## src/rtl/beat_timing_gen.sv

```systemverilog
// Beat/phase timing generator: T1..T3 phase strobes, one-hot W1..W3 beats.
// Define TIMING_STEP_EN to add the dp single-beat step input.
module beat_timing_gen #(
   parameter int PHASE_CYCLES   = 1,
   parameter int QD_SYNC_STAGES = 2
) (
   input  logic clk,
   input  logic clr,
   input  logic qd,
   input  logic short,
   input  logic long,
   input  logic stop,
`ifdef TIMING_STEP_EN
   input  logic dp,
`endif
   output logic t1,
   output logic t2,
   output logic t3,
   output logic w1,
   output logic w2,
   output logic w3,
   output logic running
);

   localparam int CW = (PHASE_CYCLES > 1) ? $clog2(PHASE_CYCLES) : 1;
   localparam logic [CW-1:0] CNT_LAST = CW'(PHASE_CYCLES - 1);

   typedef enum logic {
      HALTED,
      RUN
   } state_t;

   state_t                    state_q;
   logic [2:0]                t_q;
   logic [2:0]                w_q;
   logic [2:0]                w_d;
   logic                      run_q;
   logic [CW-1:0]             cnt_q;
   logic [QD_SYNC_STAGES-1:0] qd_sync_q;
   logic                      qd_prev_q;
   logic                      qd_rise;
   logic                      halt_req;

   assign qd_rise = qd_sync_q[QD_SYNC_STAGES-1] & ~qd_prev_q;

`ifdef TIMING_STEP_EN
   assign halt_req = stop | dp;
`else
   assign halt_req = stop;
`endif

   // Synchronise the start button and keep the previous level for edge detect
   always_ff @(posedge clk or posedge clr) begin
      if (clr) begin
         qd_sync_q <= '0;
         qd_prev_q <= 1'b0;
      end else begin
         qd_sync_q <= {qd_sync_q[QD_SYNC_STAGES-2:0], qd};
         qd_prev_q <= qd_sync_q[QD_SYNC_STAGES-1];
      end
   end

   // Beat that follows the current one; short beats long when both are set in W1
   always_comb begin
      w_d = 3'b100;
      unique case (1'b1)
         w_q[2]: w_d = short ? 3'b100 : 3'b010;
         w_q[1]: w_d = long ? 3'b001 : 3'b100;
         default: w_d = 3'b100;
      endcase
   end

   // Phase/beat FSM; controller requests only matter at the end of T3
   always_ff @(posedge clk or posedge clr) begin
      if (clr) begin
         state_q <= HALTED;
         t_q     <= 3'b000;
         w_q     <= 3'b100;
         run_q   <= 1'b0;
         cnt_q   <= '0;
      end else begin
         case (state_q)
            HALTED: begin
               if (qd_rise) begin
                  state_q <= RUN;
                  t_q     <= 3'b100;
                  run_q   <= 1'b1;
                  cnt_q   <= '0;
               end
            end
            RUN: begin
               if (cnt_q != CNT_LAST) begin
                  cnt_q <= cnt_q + CW'(1);
               end else begin
                  cnt_q <= '0;
                  if (t_q[0]) begin
                     w_q <= w_d;
                     if (halt_req) begin
                        state_q <= HALTED;
                        t_q     <= 3'b000;
                        run_q   <= 1'b0;
                     end else begin
                        t_q <= 3'b100;
                     end
                  end else begin
                     t_q <= t_q >> 1;
                  end
               end
            end
            default: begin
               state_q <= HALTED;
               t_q     <= 3'b000;
               run_q   <= 1'b0;
            end
         endcase
      end
   end

   assign t1      = t_q[2];
   assign t2      = t_q[1];
   assign t3      = t_q[0];
   assign w1      = w_q[2];
   assign w2      = w_q[1];
   assign w3      = w_q[0];
   assign running = run_q;

endmodule

```

## config.mk

```make
export PLATFORM = asap7
export DESIGN_NAME = beat_timing_gen
export DESIGN_NICKNAME = d
export VERILOG_FILES = /design/src/rtl/beat_timing_gen.sv
export SDC_FILE = /design/constraint.sdc
export NUM_CORES = 1
export LEC_CHECK = 0
export BUFFER_PORTS_ARGS = -buffer_cell BUFx2_ASAP7_75t_R
export CORE_MARGIN = 1.2
export CORE_UTILIZATION = 35
export CORNER = BC
export CTS_CLUSTER_DIAMETER = 50
export CTS_CLUSTER_SIZE = 16
export DETAILED_ROUTE_END_ITERATION = 10
export GPL_TIMING_DRIVEN = 0
export PLACE_DENSITY = 0.55
export RECOVER_POWER = 50
export SLEW_MARGIN = 20
export SYNTH_ARGS = -nofsm -noshare
export SYNTH_HDL_FRONTEND = slang
export SYNTH_SLANG_ARGS = --single-unit
```

## constraint.sdc

```tcl
# times in ps, capacitances in fF
create_clock -name clk -period 115 [get_ports clk]
set_input_delay 5.75 -clock clk [delete_from_list [all_inputs] [get_ports clk]]
set_output_delay 5.75 -clock clk [all_outputs]
set_load 3 [all_outputs]
```

==> run metrics, run 1 <==
area of the multi-input gates=2.260 µm²; area of the core=19.36 µm²; I/O pin count=13; Hold WC Path Type=in2reg; crit start category=flip-flop; max_cap viols=0; Total Power=747.6 µW; H-tree depth=1; sequential fraction of the synthesis area=57.89%; Final Hold Viols=0; clock skew=2.070 ps; largest net degree at the start of global routing=12; post-synth top area cell=DFFASRHQNx1; total global-route track usage=3.489%; f_max=8.406 GHz; Vias/cell=4.496; actual slew at the worst max-slew pin=68.27 ps; failing checks=setup timing; CP Cell Sequence=BUFx6f -> INVx4 -> BUFx6f; register bit total from synthesis=11; Layout area overhead=56.47%; Worst Hold Launch=short; clk buf depth=2; synth warn=1; Critical Path AT=113 ps; M2 wire length=45 µm; Mean Syn Cell Area=0.1501 µm²; min cycle time layout=119.0 ps; # clock sinks=11; Post-Synthesis Cells=48; initial DRC count=2; DR WL/cell=1.000 µm; M4 wire len=9 µm; Reg2Reg Setup Slack=-2 ps; Max FO, Critical Path=7; DRC Markers=0; Die Height=6.936 µm; Synth cell types=17; share of cells above drive strength 1=46.07%; Peak VDD IR=18.65 mV; Power Dens Cells=66330 nW/µm²; CTS buffer count=3; Crit. Startpoint=t_q[0]; max-slew violation count=0; CP peak stage delay=44 ps; Clock Latency Late Sink=30 ps; Final Core Density=58.21%; top-area cell type share of the netlist area=57.89%; CP max stage cell=DFFASRHQNx1; setup violators final=3; unrepaired setup endpoints after global routing=yes; Routed Wire Length=121 µm; Slew HR=78.67%; total gr overflow=0; Finished Cell Area=11.27 µm²; Starting Density=37.20%; die area=48.11 µm²; first-pass GRT wire length=204 µm; Reg-to-Reg Start=state_q; Period Utilization, post-route=103.4%; layout net count=96; critical path class=reg2out; DRT antenna net count=0; clock-pin slew on the worst setup and hold paths=17 ps; DR WL M3=56 µm; Worst path most repeated cell=BUFx6f; Hold Worst Slack=3.238 ps; post-detail-place hpwl=91.60 µm; number of global-route vias before repair=497; Layout fillers=112; dpl cell area=9.448 µm²; Post-Synthesis Cell Area=7.203 µm²; status=finished with violations; final worst setup slack=-3.965 ps; CP Capture Type=output pin; dominant cells by area after synthesis=DFFASRHQNx1 (58%), INVx1 (4.9%), NOR2x1 (4.9%); register area=4.170 µm²; num rows=16; GP Congestion=0.4605; port bufs=12; Critical Path RT=109 ps; vias post-DR=544; Ant. Diodes=0; CTS tree=done; Root Buffer=BUFx2; P_leak=0.005373 µW; DRT Pass-1 Iters=2; Die Width=6.936 µm
[registers in the layout (all words and copies together), names as in the netlist]
signal     cells
qd_prev_q      1
state_q        1
t_q            3
running        1
qd_sync_q      2
w_q            3
[metrics by stage]
step	TNS [ps]	setup slack, ps	instances
4_1_cts	-3.326	-3.127	117
3_5_place_dp	-14.51	-7.475	102
3_3_place_gp	-15.35	-7.722	102
6_report	-7.959	-3.965	121
5_1_grt	-20.27	-8.682	121
2_1_floorplan	-0.7362	-0.7362	58
[where the power goes]
group | internal [µW] | leakage, µW | switching [µW]
Combinational | 183 | 0.00374 | 184
Sequential | 204 | 0.00128 | 31.6
Clock | 93.3 | 0.000359 | 52.0
Total | 480 | 0.00537 | 268
[cell usage in the layout, fill, tap and decap left out]
cell,synthesis,layout
AO32x1,2,2
INVx4,0,2
OA21x2,2,2
OR4x1,1,1
INVx2,4,3
BUFx2,0,24
OAI21x1,2,2
NAND2x1,3,3
INVx1,8,7
AND2x2,1,1
NOR2x1,4,4
AO21x1,2,2
DFFASRHQNx1,11,11
TIEHIx1,1,11
BUFx12,0,1
OR3x1,1,1
AOI21x1,2,2
OA211x2,1,1
BUFx3,0,4
BUFx6f,1,3
AND3x1,2,2
[area by class of cell]
cell class                 instances  share of cell area [%]
tap                               32                   8.279
clock buffer                       4                   4.010
buffer                             1                   1.294
multi-input combinational         23                   20.05
timing repair buffer              27                   19.28
tie                               11                   4.269
inverter                          12                   5.821
sequential                        11                   37.00
[layer usage]
layer | share of wire (%) | track usage [%]
M7 | 0 | 0
M6 | 0 | 0
M3 | 46 | 6.347
M5 | 7.4 | 2.439
M2 | 37 | 6.503
M4 | 7.4 | 2.037
[worst paths after layout]
check / end / cells after the start
setup / recovery: t3 / 3
hold / removal: w_q[1] / 4
setup reg to reg: w_q[2] / 3
hold reg to reg: qd_sync_q[1] / 1
max in group asynchronous: w_q[2] / 4
min in group asynchronous: w_q[1] / 4
[cells by family after synthesis]
family	share of synthesized area, %
buffers and inverters	10.12
and+or+nand+nor	14.78
AOI/OAI and AO/OA	16.60
DFF	57.89
other	0.6073
[synthesized netlist by cell type (all sizes together)]
cell type  number
AND3            2
OA21            2
OR4             1
NAND2           3
AOI21           2
BUF             1
INV            12
AO21            2
AO32            2
AND2            1
OAI21           2
NOR2            4
OR3             1
OA211           1
TIEHI           1
DFFASRHQN      11
[worst max-delay path: cells and delay by family (launching register included)]
family	cells	cell delay [ps]
DFF	1	44
buffers and inverters	3	38
[repair_timing]
item	in CTS	in global routing
hold endpoints to repair	18	1
gates resized for setup	4	3
hold buffers	8	1
pin swaps	0	1
setup buffers	3	2
setup endpoints to repair	6	5
gates cloned	0	1
No activity file was read; power rests on OpenSTA's default activity.
==> inputs of run 2 (changes only) <==
--- a/config.mk
+++ b/config.mk
@@ -14,5 +14,5 @@
 export DETAILED_ROUTE_END_ITERATION = 10
 export GPL_TIMING_DRIVEN = 0
-export PLACE_DENSITY = 0.55
+export PLACE_DENSITY = 0.53
 export RECOVER_POWER = 50
 export SLEW_MARGIN = 20
==> constraint.sdc (replaced) <==
# times in ps, capacitances in fF
create_clock -name clk -period 140 [get_ports clk]
set_input_delay 0 -clock clk [delete_from_list [all_inputs] [get_ports clk]]
set_output_delay 0 -clock clk [all_outputs]
set_load 5 [all_outputs]
==> run 2 against run 1 <==
  * The run now ends clean
  * Sequential cell count did not move
  * Clock power fell by 47%
  * Die area did not move
  * Final cell count fell by 4.1%
  * First-iteration DRC count rose to 8.5 times the previous value
  * Clock skew fell by 0.61 ps
  * Sequential share of layout area rose by 2.8 points
  * Critical path depth fell by 1
  * Utilization fell by 4.1 points
  * Hold slack got worse by 2.8 ps
  * Critical endpoint unchanged
  * Highest routed layer unchanged
==> run metrics, run 2 (synthesized netlist as in run 1, its figures left out) <==
Peak VDD IR=10.80 mV (-42%); max_cap viols=0 (unchanged); Starting Density=37.20% (unchanged); Die Width=6.936 µm (unchanged); Routed Wire Length=121 µm (unchanged); Root Buffer=BUFx2; Max FO, Critical Path=7 (unchanged); P_leak=0.004382 µW (-18%); Power Dens Cells=51790 nW/µm² (-22%); Finished Cell Area=10.47 µm² (-7.1%); DRT antenna net count=0 (unchanged); port bufs=12 (unchanged); status=finished clean; largest net degree at the start of global routing=12 (unchanged); clk buf depth=2 (unchanged); clock-pin slew on the worst setup and hold paths=15 ps (-2 ps); I/O pin count=13 (unchanged); f_max=7.795 GHz; Period Utilization, post-route=91.63%; Die Height=6.936 µm (unchanged); CP Cell Sequence=INVx2 -> BUFx2; H-tree depth=1 (unchanged); Worst path depth=2 (-1); number of global-route vias before repair=538 (+8.2%); Slew HR=78.78% (+0.12 points); critical path class=reg2out; CTS tree=done; M2 wire length=46 µm (+2.2%); DRT Pass-1 Iters=2 (unchanged); Clock Latency Late Sink=29 ps (about the same); DR WL/cell=1.043 µm (+4.3%); CP Capture Type=output pin; most common cell after layout, fill and taps aside=BUFx2; die area=48.11 µm² (unchanged); DRC Markers=0 (unchanged); layout net count=91 (-5.2%); # clock sinks=11 (unchanged); area of the core=19.36 µm² (unchanged); Critical Path RT=140 ps (+31 ps); first-pass GRT wire length=225 µm (+10%); total gr overflow=0 (unchanged); Critical path buffers and inverters=2 (-1); Layout area overhead=45.33%; CP max stage cell=DFFASRHQNx1; crit start category=flip-flop; initial DRC count=17 (+15); Layout fillers=120 (+7.1%); GP Congestion=0.4577 (-0.61%); total global-route track usage=3.742% (+0.25 points); M4 wire len=10 µm (+11%); setup violators final=0 (-3); delay-heaviest family, CP=flip-flops; dpl cell area=9.448 µm² (unchanged); max-slew violation count=0 (unchanged); Hold WC Path Type=in2reg; post-detail-place hpwl=94.90 µm (+3.6%); unrepaired setup endpoints after global routing=no; vias post-DR=522 (-4.0%); largest registers=t_q: 3 flops, w_q: 3 flops, qd_sync_q: 2 flops; CTS buffer count=3 (unchanged); Fin Setup TNS=0 ps (+7.959 ps); commonest cells after routing, fill and taps aside=BUFx2 (26), DFFASRHQNx1 (11), TIEHIx1 (11), INVx1 (8); num rows=16 (unchanged); clock skew=1.455 ps (-0.6149 ps); Worst R2R Path Depth=3 (unchanged); share of cells above drive strength 1=41.67% (-4.4 points); CP peak stage delay=60 ps (+16 ps); Final Hold Viols=0 (unchanged); Vias/cell=4.500 (about the same); Ant. Diodes=0 (unchanged); min cycle time layout=128.3 ps; DR WL M3=57 µm (+1.8%); Critical Path AT=128 ps (+15 ps); hold path depth=4 (unchanged); actual slew at the worst max-slew pin=67.90 ps (-0.3729 ps)
-- run 2: cell count changes in the layout (fill, tap and decap cells not counted), sizes merged --
cell,delta
BUF,-5
-- run 2: cell type report --
| type | instances | area, µm² | area share (%) |
|---|---|---|---|
| Timing Repair Buffer | 22 | 1.604 | 15.32 |
| Sequential cell | 11 | 4.170 | 39.83 |
| Tap cell | 32 | 0.9331 | 8.914 |
| Buffer | 1 | 0.1458 | 1.393 |
| Clock buffer | 4 | 0.2916 | 2.786 |
| Tie cell | 11 | 0.4811 | 4.596 |
| Multi-Input combinational cell | 23 | 2.260 | 21.59 |
| Inverter | 12 | 0.5832 | 5.571 |
-- run 2: routing by layer --
layer / global-route usage (%) / vias up / share of wire, %
M1: - / 211 / -
M2: 7.116 / 273 / 38
M3: 6.801 / 26 / 47
M4: 2.292 / 12 / 8.3
M5: 2.352 / 0 / 5.0
M6: 0 / 0 / 0
M7: 0 / - / 0
-- run 2: power breakdown --
group | internal, µW | switching [µW] | total (µW)
logic | 110 | 157 | 266
registers | 168 | 31.7 | 199
clock network | 37.9 | 38.7 | 76.6
-- run 2: final timing paths --
kind                              start      endpoint  slack [ps]
max in group asynchronous           clr        w_q[2]          99
setup / recovery                 t_q[0]            t3          12
min in group asynchronous           clr     qd_prev_q           8
hold reg to reg            qd_sync_q[0]  qd_sync_q[1]          32
setup reg to reg                 t_q[0]        w_q[0]          16
hold / removal                     stop       running         0.5
-- run 2: metrics by stage --
step	util, %	worst slack (ps)	total power, µW	instances	hold slack (ps)
floorplan	-	18.11	407.6	58	-9.972
global route	54.07	7.078	565.6	116	0.3783
CTS	54.07	11.13	547.4	116	0.06366
finish	54.07	11.72	542.2	116	0.4641
detailed placement	48.80	16.31	465.5	102	1.134
global placement	48.80	17.22	463.0	102	1.094
-- run 2: worst min-delay path: stages --
cell and delay, ps:
BUFx2 10, BUFx2 13, AO21x1 14, OAI21x1 5
-- run 2: timing repair --
item	in CTS	in global routing
hold buffers	10	0
endpoints found under the hold margin	18	0
setup buffers	0	0
resized for setup	0	0
